<file path="src/rtl/spi_master_core.sv">
// spi_master_core
// Byte-oriented SPI master, mode 0 (CPOL=0, CPHA=0).
// Shifts one byte out on dout while capturing din, drives an active-low
// slave select and pulses done for one clock when the byte completes.
//
// Ports:
//   clk    in   system clock, rising edge
//   rstb   in   asynchronous active-low reset
//   mlb    in   bit order (1 = MSB first, 0 = LSB first), sampled at start
//   start  in   level request; a byte begins whenever start=1 while idle
//   tdat   in   [7:0] transmit byte, latched at start
//   cdiv   in   [1:0] SCK divider: half-period = 2^(cdiv+1) clk cycles
//   din    in   serial data from slave (MISO)
//   ss     out  slave select, active low
//   sck    out  serial clock, idles low
//   dout   out  serial data to slave (MOSI)
//   done   out  one-clk pulse at end of a byte
//   rdata  out  [7:0] received byte, updated with done
module spi_master_core (
  input  logic       clk,
  input  logic       rstb,
  input  logic       mlb,
  input  logic       start,
  input  logic [7:0] tdat,
  input  logic [1:0] cdiv,
  input  logic       din,
  output logic       ss,
  output logic       sck,
  output logic       dout,
  output logic       done,
  output logic [7:0] rdata
);

  typedef enum logic [1:0] {
    IDLE   = 2'd0,
    SEND   = 2'd1,
    FINISH = 2'd2
  } state_t;

  state_t     state_q, state_d;
  logic [3:0] div_q, div_d;     // clk count within the current half-period
  logic [3:0] half_q, half_d;   // half-period index within the byte (0..15)
  logic [1:0] cdiv_q, cdiv_d;
  logic       msb_q, msb_d;
  logic [7:0] tx_q, tx_d;
  logic [7:0] rx_q, rx_d;
  logic       ss_q, ss_d;
  logic       sck_q, sck_d;
  logic       dout_q, dout_d;
  logic       done_q, done_d;
  logic [7:0] rdata_q, rdata_d;

  logic [3:0] div_top;
  logic       half_end;
  logic [7:0] tx_shift;
  logic [7:0] rx_shift;

  // Last count value of a half-period: H-1 with H = 2^(cdiv+1).
  always_comb begin
    case (cdiv_q)
      2'd0:    div_top = 4'd1;
      2'd1:    div_top = 4'd3;
      2'd2:    div_top = 4'd7;
      default: div_top = 4'd15;
    endcase
  end

  assign half_end = (div_q == div_top);
  assign tx_shift = msb_q ? {tx_q[6:0], 1'b0} : {1'b0, tx_q[7:1]};
  // Receive uses the same order as transmit so a loopback returns the byte.
  assign rx_shift = msb_q ? {rx_q[6:0], din} : {din, rx_q[7:1]};

  always_comb begin
    state_d = state_q;
    div_d   = div_q;
    half_d  = half_q;
    cdiv_d  = cdiv_q;
    msb_d   = msb_q;
    tx_d    = tx_q;
    rx_d    = rx_q;
    ss_d    = ss_q;
    sck_d   = sck_q;
    dout_d  = dout_q;
    done_d  = 1'b0;
    rdata_d = rdata_q;

    case (state_q)
      IDLE: begin
        ss_d  = 1'b1;
        sck_d = 1'b0;
        if (start) begin
          tx_d    = tdat;
          msb_d   = mlb;
          cdiv_d  = cdiv;
          div_d   = 4'd0;
          half_d  = 4'd0;
          rx_d    = 8'h00;
          ss_d    = 1'b0;
          dout_d  = mlb ? tdat[7] : tdat[0];
          state_d = SEND;
        end
      end

      SEND: begin
        if (half_end) begin
          div_d  = 4'd0;
          half_d = half_q + 4'd1;
          if (!sck_q) begin
            // Rising SCK: capture MISO.
            sck_d = 1'b1;
            rx_d  = rx_shift;
          end else begin
            sck_d = 1'b0;
            if (half_q == 4'd15) begin
              // Falling edge after the 8th bit ends the byte; dout keeps
              // the last bit.
              state_d = FINISH;
              ss_d    = 1'b1;
              done_d  = 1'b1;
              rdata_d = rx_q;
            end else begin
              tx_d   = tx_shift;
              dout_d = msb_q ? tx_shift[7] : tx_shift[0];
            end
          end
        end else begin
          div_d = div_q + 4'd1;
        end
      end

      FINISH: begin
        state_d = IDLE;
      end

      default: begin
        state_d = IDLE;
        ss_d    = 1'b1;
        sck_d   = 1'b0;
      end
    endcase
  end

  always_ff @(posedge clk or negedge rstb) begin
    if (!rstb) begin
      state_q <= IDLE;
      div_q   <= 4'd0;
      half_q  <= 4'd0;
      cdiv_q  <= 2'd0;
      msb_q   <= 1'b0;
      tx_q    <= 8'h00;
      rx_q    <= 8'h00;
      ss_q    <= 1'b1;
      sck_q   <= 1'b0;
      dout_q  <= 1'b0;
      done_q  <= 1'b0;
      rdata_q <= 8'h00;
    end else begin
      state_q <= state_d;
      div_q   <= div_d;
      half_q  <= half_d;
      cdiv_q  <= cdiv_d;
      msb_q   <= msb_d;
      tx_q    <= tx_d;
      rx_q    <= rx_d;
      ss_q    <= ss_d;
      sck_q   <= sck_d;
      dout_q  <= dout_d;
      done_q  <= done_d;
      rdata_q <= rdata_d;
    end
  end

  assign ss    = ss_q;
  assign sck   = sck_q;
  assign dout  = dout_q;
  assign done  = done_q;
  assign rdata = rdata_q;

endmodule

</file>
<file path="config.mk">
export PLATFORM = asap7
export DESIGN_NAME = spi_master_core
export DESIGN_NICKNAME = d
export VERILOG_FILES = /design/src/rtl/spi_master_core.sv
export SDC_FILE = /design/constraint.sdc
export NUM_CORES = 1
export LEC_CHECK = 0
export BUFFER_PORTS_ARGS = -buffer_cell BUFx4_ASAP7_75t_R
export CAP_MARGIN = 20
export CELL_PAD_IN_SITES_DETAIL_PLACEMENT = 1
export CELL_PAD_IN_SITES_GLOBAL_PLACEMENT = 2
export CORE_MARGIN = 1.2
export CORE_UTILIZATION = 37
export CORNER = BC
export CTS_BUF_LIST = BUFx8_ASAP7_75t_R
export DETAILED_ROUTE_END_ITERATION = 8
export PLACE_DENSITY = 0.91
export SETUP_SLACK_MARGIN = 50.0
export SYNTH_ARGS = -nofsm -noshare
export SYNTH_HDL_FRONTEND = slang
export SYNTH_SLANG_ARGS = --single-unit
</file>
<file path="constraint.sdc">
# times in ps, capacitances in fF
create_clock -name clk -period 210 [get_ports clk]
set_clock_uncertainty 20 [all_clocks]
set_input_delay 0 -clock clk [delete_from_list [all_inputs] [get_ports clk]]
set_output_delay 0 -clock clk [all_outputs]
set_load 5 [all_outputs]
</file>
==> results of run 1 <==
==> layout make-up <==
| class | instances | area share (%) |
|---|---|---|
| flip-flops and latches | 41 | 31.8 |
| well taps | 68 | 4.06 |
| multi-input cells | 147 | 33.7 |
| repair buffers | 112 | 21.1 |
| inverters | 35 | 3.43 |
| clock inverters | 3 | 0.447 |
| clock buffers | 5 | 1.79 |
| tie cells | 41 | 3.67 |
==> logic make-up (layout without fill, tap and decap cells) <==
family | after synthesis | count (layout) | share of synthesized area (%)
AO/OA/AOI/OAI | 78 | 78 | 27.2
XOR/XNOR | 3 | 3 | 1.42
buffers and inverters | 46 | 155 | 7.49
flip-flops | 41 | 41 | 45.9
other | 1 | 41 | 0.129
AND/OR/NAND/NOR | 66 | 66 | 17.9
==> sequential cells by signal (all words and copies together) (netlist names) <==
name,cells
cdiv_q,2
div_q,4
done,1
dout,1
half_q,4
msb_q,1
rdata,8
rx_q,8
sck,1
ss,1
state_q,2
tx_q,8
==> layer usage <==
metal / up-vias / share of wire (%) / wire length [um]
M1: 1078 / - / -
M2: 1614 / 37 / 299
M3: 117 / 54 / 437
M4: 21 / 7.3 / 59
M5: 0 / 2.0 / 16
M6: 0 / 0 / 0
M7: - / 0 / 0
==> metrics by stage <==
step	setup TNS (ps)	cell area [um2]	std cells	total power, mW	setup WS, ps
finish	-204	48.9	452	1.29	-10.2
global route	-367	48.9	452	1.33	-14.1
global placement	-39.1	42.3	385	1.03	-4.02
floorplan	-47.5	36.5	275	0.904	-4.19
CTS	-155	47.8	442	1.28	-7.22
detailed placement	-162	42.3	385	1.03	-9.94
==> cells in the final DEF (no fill, tap or decap), types with 2 or more instances in the layout <==
cell,netlist,routed
NAND2x1,13,11
AND3x1,11,10
OR3x1,7,7
AO21x1,16,16
BUFx4f,1,2
OA21x2,21,21
OAI22x1,8,8
TIEHIx1,1,41
AO32x1,2,2
BUFx4,0,26
AND4x1,6,6
BUFx3,1,27
OR2x2,2,2
NAND2x2,0,2
BUFx6f,1,10
OA222x2,7,7
DFFASRHQNx1,41,41
NOR2x1,8,8
AND2x2,13,9
INVx3,1,2
INVx1,31,31
INVx2,3,3
OAI21x1,4,4
AOI21x1,9,9
AOI211x1,2,2
XNOR2x2,3,3
AO221x1,4,4
AND2x4,0,4
OA211x2,4,4
BUFx8,0,5
BUFx2,8,46
==> report_power, final <==
part           total (mW)  leakage, nW  internal [mW]  switching (mW)
Combinational       0.593         23.3          0.331           0.262
Sequential          0.472         4.61          0.377          0.0943
Clock               0.225        0.908          0.115           0.109
Total                1.29         28.8          0.823           0.466
==> synthesized netlist by cell type <==
master        n  area (um2)
AO33x2        1       0.146
AO21x1       16        1.40
DFFASRHQNx1  41        15.5
OR2x2         2       0.175
AND4x1        6       0.612
BUFx6f        1       0.146
OA222x2       7        1.22
NOR2x2        1       0.146
BUFx4f        1       0.117
OR4x1         2       0.204
XNOR2x2       3       0.481
OA211x2       4       0.467
BUFx2         8       0.583
AND2x2       13        1.14
TIEHIx1       1      0.0437
BUFx3         1      0.0875
INVx2         3       0.175
AOI211x1      2       0.350
NOR2x1        8       0.700
AND5x1        1       0.117
INVx1        31        1.36
OR3x4         1       0.131
AOI21x1       9        1.05
OA21x2       21        2.14
OAI21x1       4       0.467
AND3x1       11       0.962
OR3x1         7       0.612
AO221x1       4       0.583
OR2x4         1       0.117
OAI22x1       8        1.17
NAND2x1      13        1.14
INVx3         1      0.0729
AO32x1        2       0.233
==> worst register-to-register path, stage by stage, from the launching register on <==
cell	delay, ps
DFFASRHQNx1	54
NOR2x1	15
AND3x1	19
OA211x2	28
OA21x2	21
OA21x2	23
OA222x2	29
==> what timing repair did <==
action / CTS / global route
pin swaps: 22 / 13
setup buffers: 4 / 10
hold buffers: 45 / 0
endpoints found under the setup margin: 41 / 41
hold endpoints to repair: 65 / 0
gates resized for setup: 14 / 6
==> final timing paths <==
path / cells past startpoint / slack (ps) / endpoint / from
worst max register to register: 6 / -10 / dout / div_q[1]
min in group asynchronous: 4 / 5 / tx_q[4] / rstb
worst min register to register: 1 / 21 / rx_q[1] / rx_q[1]
max in group asynchronous: 4 / 114 / ss / rstb
worst max-delay path: 6 / -10 / dout / div_q[1]
worst min-delay path: 5 / 4 / half_q[1] / start
==> results.yml, run 1 <==
power:
  p_per_area_nw_per_um2: 26400
  max-vdd-ir-drop_v: 0.00599
  power.static_leakage_nw: 28.8
clock_network:
  clock_sinks: 41
  root_buffer: "BUFx8"
  clk_pin_slew_ps: 13
  cts.path.max_buffers: 2
  cts_tree: "done"
  htreeDepth: 2
  clk_latency_ps: 37
  cts_made_buffers: 5
timing:
  finalHoldViolCount: 0
  max_freq_mhz: 4540
  period_needed_ps: 220
  worst_pin_slew_ps: 136
  setup_viol: 31
  hold_ws_ps: 4.29
  slew_viol_final: 0
  fin_crit_sh_pct: 105
  slew_headroom_pct: 57.6
  grt_setup_unrepaired: "yes"
  fin_ws_ps: -10.2
critical_path:
  slowest_stage: "DFFASRHQNx1"
  crit_fanout: 7
  crit_arrival_ps: 224
  crit_required_ps: 214
  crit_chain: "NOR2x1, AND3x1, OA211x2, OA21x2, OA21x2, OA222x2"
  max_stage_delay_ps: 54
  start_kind: "flip-flop"
  cp_top_family: "compound AO/OA/AOI/OAI gates"
  end_kind: "flip-flop"
  crit_buf_inv: 0
  criticalPathCategory: "reg -> reg"
  cpMostUsedCell: "OA21x2"
min_path:
  min_path_type: "in -> reg"
global_route:
  use_m3_pct: 16.0
  globalRoute.busiestLayer: "M3"
  grt_first_pass_wirelength_mm: 1.31
  overflow: 0
  use_m4_pct: 1.92
  gr-usage-m2_pct: 15.4
  track_usage_pct: 7.22
  grt_max_degree: 42
  grt_pass1_vias: 2750
placement:
  io_buffers: 26
  gp_congestion: 0.559
  dpl.hpwl_um: 538
layout:
  num-nets-final: 398
  antennaDiodeCount: 0
  synthToLayoutAreaGrowth_pct: 44.3
  regArea_um2: 15.5
  multi_input_area_um2: 16.5
  drive_gt1_share_pct: 47.7
  utilization_pct: 56.0
  fill_cells: 645
synth:
  yosysWarnings: 1
  ys_seq_area_share_pct: 45.9
  synthesis.instances: 235
  synth_cell_types: 33
  synth_area_um2: 33.9
  synth-seq-cells: 41
  syn_area_per_cell_um2: 0.144
floorplanning:
  fp.coreArea_um2: 87.2
  die_w_um: 12.0
  die_h_um: 12.0
  rows: 34
  io-pin-count: 27
  floorplan.die_area_um2: 143
  initial_core_util_pct: 38.8
outcome:
  outcome: "finished, violations left"
  violations: "setup timing"
route:
  drc: 0
  ant_nets: 0
  routedWlPerCell_um: 1.80
  dr.pass1.iters: 4
  vias: 2830
  via_per_inst: 6.26
  wl_um: 813
  drtIter0Drc: 106
run:
  max_cap_viol_count: 0
Power figures use the tool's default switching activity.
==> run 2, diff against run 1 <==
--- a/config.mk
+++ b/config.mk
@@ -14,7 +14,7 @@
 export CORNER = BC
 export CTS_BUF_LIST = BUFx8_ASAP7_75t_R
 export DETAILED_ROUTE_END_ITERATION = 8
-export PLACE_DENSITY = 0.91
+export PLACE_DENSITY_LB_ADDON = 0.3
 export SETUP_SLACK_MARGIN = 50.0
 export SYNTH_ARGS = -nofsm -noshare
 export SYNTH_HDL_FRONTEND = slang
==> run 2 against run 1 <==
  * Highest routed layer unchanged
  * Critical path depth increased by 1
  * Critical path type unchanged
  * First-iteration DRC count shrank 36%
  * Sequential power about the same
  * Largest power group unchanged
  * Utilization is 0.72 points lower
  * Final area fell by 1.3%
  * The run still ends with setup timing unresolved
  * Largest cell class unchanged
  * Critical endpoint is now rdata[5]
  * Worst hold slack lost 2.8 ps
  * Combinational power fell by 0.8%
==> results.yml, run 2 (same netlist as run 1, synthesis figures left out) <==
floorplanning:
  io-pin-count: 27
  fp.coreArea_um2: 87.2
  floorplan.die_area_um2: 143
  die_h_um: 12.0
  initial_core_util_pct: 38.8
  rows: 34
  die_w_um: 12.0
route:
  dr_wl_m4_um: 57
  highest_layer: "M5"
  via_per_inst: 6.29
  ant_nets: 0
  drc: 0
  dr.pass1.iters: 2
  wl_m2_um: 328
  drtIter0Drc: 68
  wl_um: 803
  routedWlPerCell_um: 1.79
  vias: 2818
  route.m3.wl_um: 400
placement:
  gp_congestion: 0.543
  post-place-cells: 382
  io_buffers: 26
  dpl.hpwl_um: 537
  postPlaceCellArea_um2: 42.1
clock_network:
  cts.path.max_buffers: 2
  htreeDepth: 2
  clk_pin_slew_ps: 14
  clk_latency_ps: 37
  cts_made_buffers: 5
  cts_tree: "done"
  clock_sinks: 41
  root_buffer: "BUFx8"
critical_path:
  crit_arrival_ps: 225
  crit_fanout: 6
  crit_required_ps: 213
  end_kind: "flip-flop"
  start_kind: "flip-flop"
  criticalPathCategory: "reg -> reg"
timing:
  max_freq_mhz: 4490
  finalHoldViolCount: 0
  grt_setup_unrepaired: "yes"
  finalSetupTns_ps: -250
  setup_viol: 30
  worst_pin_slew_ps: 138
  slew_viol_final: 0
  hold_ws_ps: 1.54
  fin_ws_ps: -12.5
  period_needed_ps: 223
  fin_crit_sh_pct: 106
  slew_headroom_pct: 56.9
layout:
  antennaDiodeCount: 0
  synthToLayoutAreaGrowth_pct: 42.4
  final_cells: 448
  final_common_cell: "BUFx2"
  multi_input_area_um2: 16.4
  drive_gt1_share_pct: 47.1
  fill_cells: 637
  regArea_um2: 15.5
  final_cell_mix: "BUFx2 (45), DFFASRHQNx1 (41), TIEHIx1 (41), INVx1 (32)"
  final_area_um2: 48.3
  num-nets-final: 394
global_route:
  grt_first_pass_wirelength_mm: 1.33
  track_usage_pct: 7.29
  grt_pass1_vias: 2684
  grt_max_degree: 42
  overflow: 0
run:
  max_cap_viol_count: 0
power:
  power_switching_mw: 0.463
  p_clk_share_pct: 17.5
  power_mw: 1.28
  internal-power_mw: 0.821
  max-vdd-ir-drop_v: 0.00635
  p_per_area_nw_per_um2: 26600
  seqPwrFrac_pct: 36.7
  switching_share_pct: 36.1
  pwr-share-comb_pct: 45.8
  power.static_leakage_nw: 27.7
min_path:
  min_path_type: "in -> reg"
outcome:
  violations: "setup timing"
  outcome: "finished, violations left"
==> run 2: cell count changes in the layout (fill, tap and decap cells not counted), sizes merged <==
cell / previous run / this run
BUF: 117 / 113
==> run 2: area by class of cell <==
| class | count | share of cell area (%) |
|---|---|---|
| multi-input cells | 147 | 34.0 |
| tie cells | 41 | 3.72 |
| repair buffers | 108 | 20.2 |
| clock inverters | 3 | 0.453 |
| flip-flops and latches | 41 | 32.2 |
| clock buffers | 5 | 1.81 |
| inverters | 35 | 3.44 |
| well taps | 68 | 4.11 |
==> run 2: critical path, stage by stage, from the launching register on <==
cell	delay [ps]
DFFASRHQNx1	52
NOR2x1	16
AND3x1	15
OA211x2	29
OAI21x1	26
NOR2x1	18
BUFx3	21
AOI21x1	9
==> run 2: power by group through the flow <==
stage | combinational [mW] | clock, mW | sequential (mW)
after floorplan | 0.427 | 0 | 0.477
after global placement | 0.546 | 0 | 0.476
after detailed placement | 0.551 | 0 | 0.478
after CTS | 0.580 | 0.226 | 0.472
after global routing | 0.614 | 0.237 | 0.480
final | 0.588 | 0.225 | 0.472
==> run 2: final timing paths <==
check / slack, ps / from / depth (start not counted) / endpoint
worst min register to register: 20 / rx_q[1] / 1 / rx_q[1]
worst max register to register: -13 / div_q[2] / 7 / rdata[5]
worst max-delay path: -13 / div_q[2] / 7 / rdata[5]
max in group asynchronous: 108 / rstb / 4 / ss
min in group asynchronous: 9 / rstb / 4 / tx_q[4]
worst min-delay path: 2 / start / 5 / half_q[1]
==> run 2: routing by layer <==
metal  up-vias  track usage, %
M3         117            14.7
M2        1616            17.1
M4          15            2.20
M7           -               0
M1        1070               -
M5           0            1.48
M6           0               0
==> run 2: timing repair <==
action,CTS,global route
hold buffers,45,0
pin swaps,18,6
setup buffers,6,7
endpoints found under the hold margin,65,0
setup endpoints to repair,41,41
gates resized for setup,9,4
==> run 2: stage by stage <==
step                utilization (%)  setup slack [ps]
global placement               48.2             -10.9
detailed placement             48.2             -12.5
CTS                            54.4             -10.8
global route                   55.3             -17.4
floorplan                         -             -4.19
finish                         55.3             -12.5
==> run 3, diff against run 2 <==
--- a/config.mk
+++ b/config.mk
@@ -5,10 +5,12 @@
 export SDC_FILE = /design/constraint.sdc
 export NUM_CORES = 1
 export LEC_CHECK = 0
+export ABC_CLOCK_PERIOD_IN_PS = 210
 export BUFFER_PORTS_ARGS = -buffer_cell BUFx4_ASAP7_75t_R
 export CAP_MARGIN = 20
 export CELL_PAD_IN_SITES_DETAIL_PLACEMENT = 1
 export CELL_PAD_IN_SITES_GLOBAL_PLACEMENT = 2
+export CORE_ASPECT_RATIO = 1.1
 export CORE_MARGIN = 1.2
 export CORE_UTILIZATION = 37
 export CORNER = BC
==> run 3 against run 2 <==
  * The flow still finishes with violations (setup timing)
  * Sequential share of layout area down 0.16 points
  * Via count down 2.3%
  * Register-to-register slack better by 2 ps
  * Wire length down 5.2%
  * Critical endpoint is now rx_q[0]
==> results.yml, run 3 (same netlist as run 1, synthesis figures left out) <==
critical_path:
  crit_fanout: 8
  max_stage_delay_ps: 47
  cp_top_family: "simple AND/OR/NAND/NOR gates"
  end_kind: "flip-flop"
  criticalPathCategory: "reg -> reg"
  slowest_stage: "DFFASRHQNx1"
  crit_buf_inv: 2
  crit_required_ps: 212
  crit_arrival_ps: 223
  crit_chain: "BUFx3, AND4x1, OA211x2, NOR2x2, OR3x1, BUFx6f, OAI22x1"
  start_kind: "flip-flop"
global_route:
  grt_max_degree: 42
  grt_pass1_vias: 2690
  track_usage_pct: 6.80
  overflow: 0
  grt_first_pass_wirelength_mm: 1.28
floorplanning:
  die_w_um: 11.5
  rows: 36
  fp.coreArea_um2: 88.2
  die_h_um: 12.4
  floorplan.die_area_um2: 143
  io-pin-count: 27
  initial_core_util_pct: 38.4
route:
  highest_layer: "M5"
  ant_nets: 0
  routedWlPerCell_um: 1.68
  route.m3.wl_um: 388
  wl_m2_um: 300
  drtIter0Drc: 57
  dr_wl_m4_um: 53
  via_per_inst: 6.08
  wl_um: 761
  vias: 2753
  dr.pass1.iters: 4
  drc: 0
power:
  pwr-share-comb_pct: 46.4
  seqPwrFrac_pct: 36.5
  switching_share_pct: 35.8
  p_per_area_nw_per_um2: 26600
  internal-power_mw: 0.827
  power_switching_mw: 0.461
  p_clk_share_pct: 17.1
  max-vdd-ir-drop_v: 0.00655
  power.static_leakage_nw: 27.6
timing:
  slew_viol_final: 0
  period_needed_ps: 220
  max_freq_mhz: 4540
  grt_setup_unrepaired: "yes"
  hold_ws_ps: 2.57
  finalHoldViolCount: 0
  worst_pin_slew_ps: 144
  fin_ws_ps: -10.1
  setup_viol: 30
  fin_crit_sh_pct: 105
  finalSetupTns_ps: -185
  slew_headroom_pct: 55.0
clock_network:
  htreeDepth: 2
  cts_made_buffers: 5
  clock_sinks: 41
  clk_latency_ps: 37
  cts.path.max_buffers: 2
  clk_pin_slew_ps: 13
  cts_tree: "done"
  root_buffer: "BUFx8"
layout:
  regArea_um2: 15.5
  fill_cells: 639
  antennaDiodeCount: 0
  drive_gt1_share_pct: 47.5
  num-nets-final: 395
  final_cells: 453
  multi_input_area_um2: 16.5
  final_area_um2: 48.5
  synthToLayoutAreaGrowth_pct: 43.2
  final_cell_mix: "BUFx2 (45), DFFASRHQNx1 (41), TIEHIx1 (41), INVx1 (30), BUFx3 (27)"
  final_common_cell: "BUFx2"
placement:
  postPlaceCellArea_um2: 42.4
  io_buffers: 26
  dpl.hpwl_um: 533
  post-place-cells: 388
  gp_congestion: 0.563
outcome:
  violations: "setup timing"
  outcome: "finished, violations left"
min_path:
  min_path_type: "in -> async"
run:
  max_cap_viol_count: 0
run 3: cell types whose count changed in the layout (fill, tap and decap cells not counted):
cell and delta:
OR3x2 -1, INVx1 -2, BUFx3 +1, INVx3 +1, INVx2 +2, AND2x4 +1
INVx5 -1, AND2x2 -1, OR3x1 +1
run 3: area by class of cell:
cell class | count | area share (%)
Clock buffer | 5 | 1.80
Clock inverter | 3 | 0.421
Inverter | 35 | 3.46
Multi-Input combinational cell | 147 | 34.0
Sequential cell | 41 | 32.0
Tap cell | 72 | 4.33
Tie cell | 41 | 3.70
Timing Repair Buffer | 109 | 20.3
run 3: through the flow:
| stage | power (mW) | utilization [%] | worst slack (ps) |
|---|---|---|---|
| floorplan | 0.904 | - | -4.19 |
| global placement | 1.03 | 48.1 | -4.31 |
| detailed placement | 1.03 | 48.1 | -9.01 |
| CTS | 1.28 | 54.2 | -7.77 |
| global route | 1.34 | 55.0 | -14.0 |
| finish | 1.29 | 55.0 | -10.1 |
run 3: final timing paths:
check,cells after the start,slack (ps),from,endpoint
worst min register to register,1,22,rx_q[1],rx_q[1]
min in group clk,5,3,start,half_q[1]
worst min-delay path,4,3,rstb,tx_q[4]
max in group asynchronous,4,107,rstb,ss
worst max register to register,7,-10,cdiv_q[1],rx_q[0]
worst max-delay path,7,-10,cdiv_q[1],rx_q[0]
run 3: timing repair:
item                                   4_1_cts  5_1_grt
endpoints found under the hold margin       65        0
setup endpoints to repair                   41       41
hold buffers                                45        0
pin swaps                                   25       11
resized for setup                           12        4
setup buffers                                5        7
run 3: routing by layer:
| metal | global-route usage [%] | vias up |
|---|---|---|
| M7 | 0 | - |
| M6 | 0 | 0 |
| M5 | 1.84 | 0 |
| M4 | 1.82 | 17 |
| M3 | 14.4 | 107 |
| M2 | 14.9 | 1557 |
| M1 | - | 1072 |
run 3: power groups by stage:
| stage | Clock (mW) | Combinational [mW] | Sequential [mW] |
|---|---|---|---|
| final | 0.221 | 0.598 | 0.470 |
| after CTS | 0.226 | 0.590 | 0.469 |
| after floorplan | 0 | 0.427 | 0.477 |
| after detailed placement | 0 | 0.558 | 0.474 |
| after global placement | 0 | 0.553 | 0.474 |
| after global routing | 0.235 | 0.624 | 0.477 |
run 3: worst register-to-register path, stage by stage, from the launching register on:
cell and delay [ps]:
DFFASRHQNx1 47, BUFx3 16, AND4x1 22, OA211x2 28
NOR2x2 16, OR3x1 25, BUFx6f 17, OAI22x1 15
